**src/rtl/piso_pkg.sv**
```systemverilog
// Shared types and width helpers for the parallel-in serial-out shifter.
package piso_pkg;

    typedef enum logic {
        StIdle  = 1'b0,
        StShift = 1'b1
    } piso_state_e;

    // Bit-counter width for a word of the given size; never narrower than one bit.
    function automatic int unsigned cnt_width(input int unsigned width);
        return (width > 1) ? $clog2(width) : 1;
    endfunction

endpackage

```
**src/rtl/piso_bit_counter.sv**
```systemverilog
// Loadable down-counter that saturates at zero; tracks the bits left in a word.
module piso_bit_counter #(
    parameter int unsigned Width   = 5,
    parameter int unsigned LoadVal = 31
) (
    input  logic clk,
    input  logic rstn,
    input  logic load,
    input  logic en,
    output logic zero
);

    localparam logic [Width-1:0] LoadCnt = Width'(LoadVal);

    logic [Width-1:0] cnt_q;
    logic [Width-1:0] cnt_d;

    assign zero = (cnt_q == '0);

    always_comb begin
        cnt_d = cnt_q;
        if (load) begin
            cnt_d = LoadCnt;
        end else if (en && !zero) begin
            cnt_d = cnt_q - Width'(1);
        end
    end

    always_ff @(posedge clk) begin
        if (!rstn) begin
            cnt_q <= '0;
        end else begin
            cnt_q <= cnt_d;
        end
    end

endmodule

```
**src/rtl/piso_shift_reg.sv**
```systemverilog
// Parallel-in serial-out shift register: accepts a word on a ready/valid handshake
// and emits it MSB first on q, pausing whenever en is low.
module piso_shift_reg
    import piso_pkg::*;
#(
    parameter int unsigned MSB = 32
) (
    input  logic           clk,
    input  logic           rstn,
    input  logic           en,
    input  logic           load_valid,
    output logic           load_ready,
    input  logic [MSB-1:0] data,
    output logic           q,
    output logic           q_valid,
    output logic           done
);

    localparam int unsigned CntW = cnt_width(MSB);

    piso_state_e    state_q, state_d;
    logic [MSB-1:0] shreg_q, shreg_d;
    logic           done_q, done_d;
    logic           accept;
    logic           cnt_en;
    logic           cnt_zero;

    assign load_ready = (state_q == StIdle);
    assign accept     = load_ready && load_valid;
    assign cnt_en     = (state_q == StShift) && en;
    assign q_valid    = (state_q == StShift);
    assign q          = (state_q == StShift) ? shreg_q[MSB-1] : 1'b0;
    assign done       = done_q;

    piso_bit_counter #(
        .Width   (CntW),
        .LoadVal (MSB - 1)
    ) u_bit_counter (
        .clk  (clk),
        .rstn (rstn),
        .load (accept),
        .en   (cnt_en),
        .zero (cnt_zero)
    );

    always_comb begin
        state_d = state_q;
        shreg_d = shreg_q;
        done_d  = 1'b0;
        unique case (state_q)
            StIdle: begin
                if (load_valid) begin
                    shreg_d = data;
                    state_d = StShift;
                end
            end
            StShift: begin
                if (en) begin
                    // Counter at zero means the last bit is on q right now.
                    if (cnt_zero) begin
                        state_d = StIdle;
                        done_d  = 1'b1;
                    end else begin
                        shreg_d = {shreg_q[MSB-2:0], 1'b0};
                    end
                end
            end
            default: state_d = StIdle;
        endcase
    end

    always_ff @(posedge clk) begin
        if (!rstn) begin
            state_q <= StIdle;
            shreg_q <= '0;
            done_q  <= 1'b0;
        end else begin
            state_q <= state_d;
            shreg_q <= shreg_d;
            done_q  <= done_d;
        end
    end

endmodule

```
**config.mk**
```make
export PLATFORM = ihp-sg13g2
export DESIGN_NAME = piso_shift_reg
export DESIGN_NICKNAME = d
export VERILOG_FILES = /design/src/rtl/piso_pkg.sv /design/src/rtl/piso_bit_counter.sv /design/src/rtl/piso_shift_reg.sv
export SDC_FILE = /design/constraint.sdc
export NUM_CORES = 1
export LEC_CHECK = 0
export ABC_AREA = 0
export BUFFER_PORTS_ARGS = -buffer_cell sg13g2_buf_2
export CAP_MARGIN = 5
export CORE_UTILIZATION = 48
export DETAILED_ROUTE_END_ITERATION = 10
export PLACE_DENSITY = 0.71
export SLEW_MARGIN = 30
export SYNTH_ARGS = -nofsm -noshare
export SYNTH_HDL_FRONTEND = slang
export SYNTH_HIERARCHICAL = 1
export SYNTH_SLANG_ARGS = --single-unit
```
**constraint.sdc**
```tcl
create_clock -name clk -period 1.4 [get_ports clk]
set_input_delay 0.14 -clock clk [delete_from_list [all_inputs] [get_ports clk]]
set_output_delay 0.14 -clock clk [all_outputs]
set_load 0.02 [all_outputs]
```
==> run metrics, run 1 <==
ANT nets after route=0; Critical R2R Launch=u_bit_counter/cnt_q[2]$_SDFFE_PN0P_; Core Box Area=0.00776 mm^2; outcome=completed; CP required=1.48 ns; largest net degree at the start of global routing=9; Placer Congestion=0.468; Synth cell types=25; DRT Wirelength=6840 um; Worst EP arrival=1.30 ns; startpoint types=register; Yosys top cell area share=49.3%; Slew HR=93.3%; Final HPWL DP=5270 um; Slew @ Worst Pin=0.169 ns; CTS Buf Count=9; fillers=439; area fraction in and, or, nand and nor cells after synthesis=19.5%; compound-gate portion of the synthesized area=21.6%; max-fanout violation count=0; I/O Buffers=39; max incr delay on CP=0.21 ns; Min Hold Slack=0.0932 ns; CP max FO=8; number of buffers and inverters on the critical path=1; Mapped Cells=229; hold path endpoint=shreg_q[0]$_SDFFE_PN0P_; initial antenna violation count=0; die area=0.0156 mm^2; largest family of logic cells by synthesized area=compound AO/OA/AOI/OAI gates; critical path, cell by cell=or3_2 > nor2_1 > nand3b_1 > nand2b_2 > buf_2 > a221oi_1; GRT Total Usage=6.44%; CP max-delay cell=or3_2; mux cell area share after synthesis=0%; max-cap violations=0; CTS H-tree depth=3; element type at the critical path end=register; worst hold path depth=3; final setup margin=0.182 ns; Seq/Total Area, Yosys=49.3%; CP Launch Point=u_bit_counter/cnt_q[2]$_SDFFE_PN0P_; share of cells above drive strength 1=16.2%; synthesized cell area=0.00388 mm^2; Pleak=220 nW; CP delay by family, top=simple AND/OR/NAND/NOR gates; Synth area leaders=dfrbpq_1 (49%), a221oi_1 (12%), o21ai_1 (8.2%), nand2b_1 (7.7%), nor2_1 (6.7%); Max Root-Sink Buffers=2; reg-to-reg critical path endpoint=shreg_q[29]$_SDFFE_PN0P_; DR DRC count=0; setup violators final=0; clock skew=0.00459 ns; Initial Util=50.0%; CP Class=register to register; fmax=0.821 GHz; # IOs=40; synthesis-stage register bit count=39; DRT Pass-1 Iters=4; minimum clock period=1.22 ns; Metal2 WL=3620 um; Synth area leader=dfrbpq_1; post-DR wirelength/cell=20.9 um; routed via count=1,853; Hold Violations, Final=0; Core Util, Final=58.7%; clock slew at reported path FFs=0.04 ns; DR iter-0 viols=66; row count=23; global route overflow=0; Place WS=0.0762 ns; Max IR drop VDD=4.91 mV; clk root buf=buf_4; Net count, final=364; Setup TNS Final=0 ns; Num Clock Sinks=39; Reg2Reg Setup Slack=0.18 ns; vias in the first global route=1,914; n_diodes=0; Tapcells=0; P&R area growth vs syn=17.4%; vias per inst=5.67; CTS tree=done; worst skew pair latency=0.23 ns; Metal3 routed WL=3100 um; Ys Warns=4; Die Ht=125 um; Slew Limit Fails=0; path type of the worst min-delay path=input pin to register; R2R cell count=6; routed length on Metal4=105 um; first-pass GRT wire length=11,100 um; fin crit share=87.0%; xor and xnor area share after synthesis=0%; power per cell area=553 mW/mm^2; Die W=125 um; unrepaired setup endpoints after global routing=no; hold_sp=data[0]; Post-Syn Area per Cell=16.9 um^2
stage by stage:
stage / cell area [um^2] / power (mW) / cells
final: 4550 / 2.52 / 327
after global routing: 4550 / 2.63 / 327
after detailed placement: 4400 / 2.04 / 315
after floorplan: 4150 / 1.98 / 266
after CTS: 4540 / 2.53 / 325
after global placement: 4400 / 2.04 / 315
cell usage in the layout (no fill, tap or decap), drive strengths merged:
cell type and instances:
buf 83, dfrbpq 39, tiehi 39, nor2 36, o21ai 35, nand2b 34
a221oi 32, a21oi 6, inv 5, nor2b 5, and2 2, nand3 2
or2 2, nor3 2, nand3b 1, nand2 1, and3 1, or3 1
nor4 1
kinds of logic (layout without fill, tap and decap cells):
group / count (synthesis) / after routing
AOI/OAI and AO/OA: 73 / 73
buffers and inverters: 27 / 88
DFF: 39 / 39
other: 2 / 39
and+or+nand+nor: 88 / 88
registers in the layout, summed over array words and instances (netlist names):
| name | flops |
|---|---|
| done | 1 |
| q_valid | 1 |
| shreg_q | 32 |
| u_bit_counter/cnt_q | 5 |
repair_timing:
action,in CTS,in global routing
resized for setup,0,1
hold buffers,0,0
setup buffers,0,2
setup endpoints to repair,0,20
layout make-up:
cell class	count	area, um^2	area share [%]
clock buffer	9	131	2.87
clock inverter	1	5.44	0.120
inverter	4	21.8	0.478
multi-input combinational	161	1590	34.9
sequential	39	1910	42.0
tie	39	283	6.22
timing repair buffer	74	611	13.4
power by group:
part,total [mW],internal (mW),switching (mW)
clock network,0.489,0.238,0.251
registers,1.68,1.64,0.0380
logic,0.349,0.163,0.186
total,2.52,2.04,0.476
how the worst max path moves through the flow:
stage                               endpoint  slack (ns)  cells past startpoint
finish              shreg_q[29]$_SDFFE_PN0P_        0.18                      6
global route        shreg_q[15]$_SDFFE_PN0P_        0.05                      6
CTS                 shreg_q[29]$_SDFFE_PN0P_        0.06                      6
detailed placement  shreg_q[29]$_SDFFE_PN0P_        0.08                      6
global placement    shreg_q[29]$_SDFFE_PN0P_        0.18                      6
floorplan            shreg_q[1]$_SDFFE_PN0P_        0.29                      8
routing by layer:
metal | global-route usage, % | part of all wire (%) | vias up
Metal1 | - | - | 1001
Metal2 | 16.6 | 53 | 816
Metal3 | 10.0 | 45 | 32
Metal4 | 0 | 1.5 | 4
Metal5 | 0 | 0.28 | -
cells in the mapped netlist (all sizes together):
| master | n |
|---|---|
| nand2b | 34 |
| and3 | 1 |
| and2 | 2 |
| nand2 | 1 |
| tiehi | 2 |
| buf | 23 |
| nor3 | 2 |
| or3 | 1 |
| o21ai | 35 |
| nor4 | 1 |
| or2 | 2 |
| nor2 | 36 |
| nand3b | 1 |
| dfrbpq | 39 |
| inv | 4 |
| nor2b | 5 |
| a221oi | 32 |
| nand3 | 2 |
| a21oi | 6 |
worst min-delay path: cells and delay by family:
family                 cells  cell delay (ns)
and+or+nand+nor            1             0.04
AOI/OAI and AO/OA          1             0.05
buffers and inverters      1             0.06
Note: power is estimated with default switching activity, not from simulation.
==> inputs of run 2 (changes only) <==
HOLD_SLACK_MARGIN = 0.1   (was not set)
TNS_END_PERCENT = 30   (was not set)
==> run metrics, run 2 (synthesis gave the netlist of run 1 again) <==
outcome=completed (unchanged); setup violators final=0 (unchanged); DR DRC count=0 (unchanged); multi-input logic area=0.00159 mm^2 (unchanged); I/O Buffers=39 (unchanged); placed insts=315 (unchanged); max-cap violations=0 (unchanged); vias per inst=5.65 (was 5.67); Reg2Reg Setup Slack=0.18 ns (about the same); Finished Cell Area=0.00457 mm^2 (was 0.00455 mm^2); CP endpoint=shreg_q[29]$_SDFFE_PN0P_ (unchanged); total internal power=2.04 mW (about the same); most frequent cells in the layout=buf_2 (41), dfrbpq_1 (39), tiehi (39) (unchanged); global route overflow=0 (unchanged); Critical R2R Launch=u_bit_counter/cnt_q[2]$_SDFFE_PN0P_ (unchanged); Clock power frac=19.4% (about the same); Max Root-Sink Buffers=2 (unchanged); flip-flop and latch area=0.00191 mm^2 (unchanged); Core Util, Final=58.9% (was 58.7%); Metal2 WL=3620 um (about the same); Tapcells=0 (unchanged); Worst EP arrival=1.30 ns (about the same); Biggest register=shreg_q (unchanged); Net count, final=365 (was 364); Core Box Area=0.00776 mm^2 (unchanged); Min Hold Slack=0.129 ns (was 0.0932 ns); reg-to-reg critical path endpoint=shreg_q[29]$_SDFFE_PN0P_ (unchanged); CP Class=register to register (unchanged); CP required=1.48 ns (about the same); minimum clock period=1.22 ns (about the same); Die W=125 um (unchanged); Metal3 routed WL=3100 um (about the same); element type at the critical path end=register (unchanged); unrepaired setup endpoints after global routing=no (unchanged); Hold Violations, Final=0 (unchanged); # IOs=40 (unchanged); DR top layer=Metal5 (unchanged); fin crit share=87.0% (about the same); Largest regs=shreg_q x32, u_bit_counter/cnt_q x5 (unchanged); DRT Pass-1 Iters=4 (unchanged); Logic pwr share=13.9% (about the same); Num Clock Sinks=39 (unchanged); clock skew=0.00459 ns (about the same); DR iter-0 viols=70 (was 66); initial antenna violation count=0 (unchanged); vias in the first global route=1,914 (unchanged); Pleak=219 nW (was 220 nW); Largest register FFs=32 (unchanged); CP max FO=8 (unchanged); Initial Util=50.0% (unchanged); final setup margin=0.182 ns (about the same); clk root buf=buf_4 (unchanged); most common cell after layout, fill and taps aside=buf_2 (unchanged); Place WS=0.0762 ns (unchanged); Max IR drop VDD=4.91 mV (about the same); fmax=0.821 GHz (about the same); ANT nets after route=0 (unchanged); GRT Total Usage=6.44% (unchanged); Seq pwr share=66.7% (about the same); first-pass GRT wire length=11,100 um (unchanged); Final HPWL DP=5270 um (unchanged); switching portion of total power=18.8% (was 18.9%); worst skew pair latency=0.23 ns (about the same); CTS H-tree depth=3 (unchanged); row count=23 (unchanged); fin cells=328 (was 327); routed length on Metal4=105 um (unchanged); Switch Pwr=475 uW (was 476 uW); max-fanout violation count=0 (unchanged); post-DR wirelength/cell=20.9 um (about the same); CP Launch Point=u_bit_counter/cnt_q[2]$_SDFFE_PN0P_ (unchanged); Slew HR=93.3% (about the same); R2R cell count=6 (unchanged); Slew Limit Fails=0 (unchanged); P&R area growth vs syn=17.8% (was 17.4%); Placer Congestion=0.468 (unchanged); routed via count=1,854 (was 1,853); CTS Buf Count=9 (unchanged); Placed Area=0.00440 mm^2 (unchanged); clock slew at reported path FFs=0.04 ns (about the same); share of cells above drive strength 1=16.2% (about the same); DRT Wirelength=6840 um (about the same); Die Ht=125 um (unchanged); fillers=438 (was 439); Setup TNS Final=0 ns (unchanged); startpoint types=register (unchanged); CTS tree=done (unchanged); largest net degree at the start of global routing=9 (unchanged); power per cell area=551 mW/mm^2 (was 553 mW/mm^2); die area=0.0156 mm^2 (unchanged); total power=2.52 mW (about the same); Slew @ Worst Pin=0.169 ns (about the same); n_diodes=0 (unchanged); path type of the worst min-delay path=input pin to register (unchanged)
run 2: cell types whose count changed in the layout (fill, tap and decap cells not counted):
cell           change
dlygate4sd3_1      +1
run 2: power groups by stage:
stage / registers [mW] / clock network, mW / logic (mW)
after global routing: 1.69 / 0.547 / 0.395
after detailed placement: 1.70 / 0 / 0.342
after global placement: 1.70 / 0 / 0.338
final: 1.68 / 0.489 / 0.351
after CTS: 1.68 / 0.500 / 0.346
after floorplan: 1.69 / 0 / 0.294
run 2: area by class of cell:
class / count / area share (%)
sequential: 39 / 41.8
multi-input combinational: 161 / 34.8
timing repair buffer: 75 / 13.7
tie: 39 / 6.19
clock buffer: 9 / 2.86
inverter: 4 / 0.476
clock inverter: 1 / 0.119
run 2: worst max-delay path, stage by stage (launching register included):
cell	delay [ns]
dfrbpq_1	0.20
or3_2	0.21
nor2_1	0.11
nand3b_1	0.13
nand2b_2	0.12
buf_2	0.15
a221oi_1	0.16
run 2: per-layer routing:
| layer | vias up | GRT usage [%] |
|---|---|---|
| Metal5 | - | 0 |
| Metal4 | 4 | 0 |
| Metal3 | 32 | 10.0 |
| Metal2 | 815 | 16.6 |
| Metal1 | 1003 | - |
run 2: repair_timing:
action                                 4_1_cts  5_1_grt
setup endpoints to repair                    0       20
hold buffers                                 1        0
resized for setup                            0        1
endpoints found under the hold margin        1        0
setup buffers                                0        2
run 2: how the worst min path moves through the flow:
stage	from	endpoint	slack, ns	cells past startpoint
floorplan	rstn	q_valid$_SDFF_PN0_	0.23	2
global placement	shreg_q[0]$_SDFFE_PN0P_	shreg_q[0]$_SDFFE_PN0P_	0.29	2
detailed placement	shreg_q[0]$_SDFFE_PN0P_	shreg_q[0]$_SDFFE_PN0P_	0.30	2
CTS	load_valid	q_valid$_SDFF_PN0_	0.12	3
global route	load_valid	q_valid$_SDFF_PN0_	0.12	3
finish	rstn	q_valid$_SDFF_PN0_	0.13	3
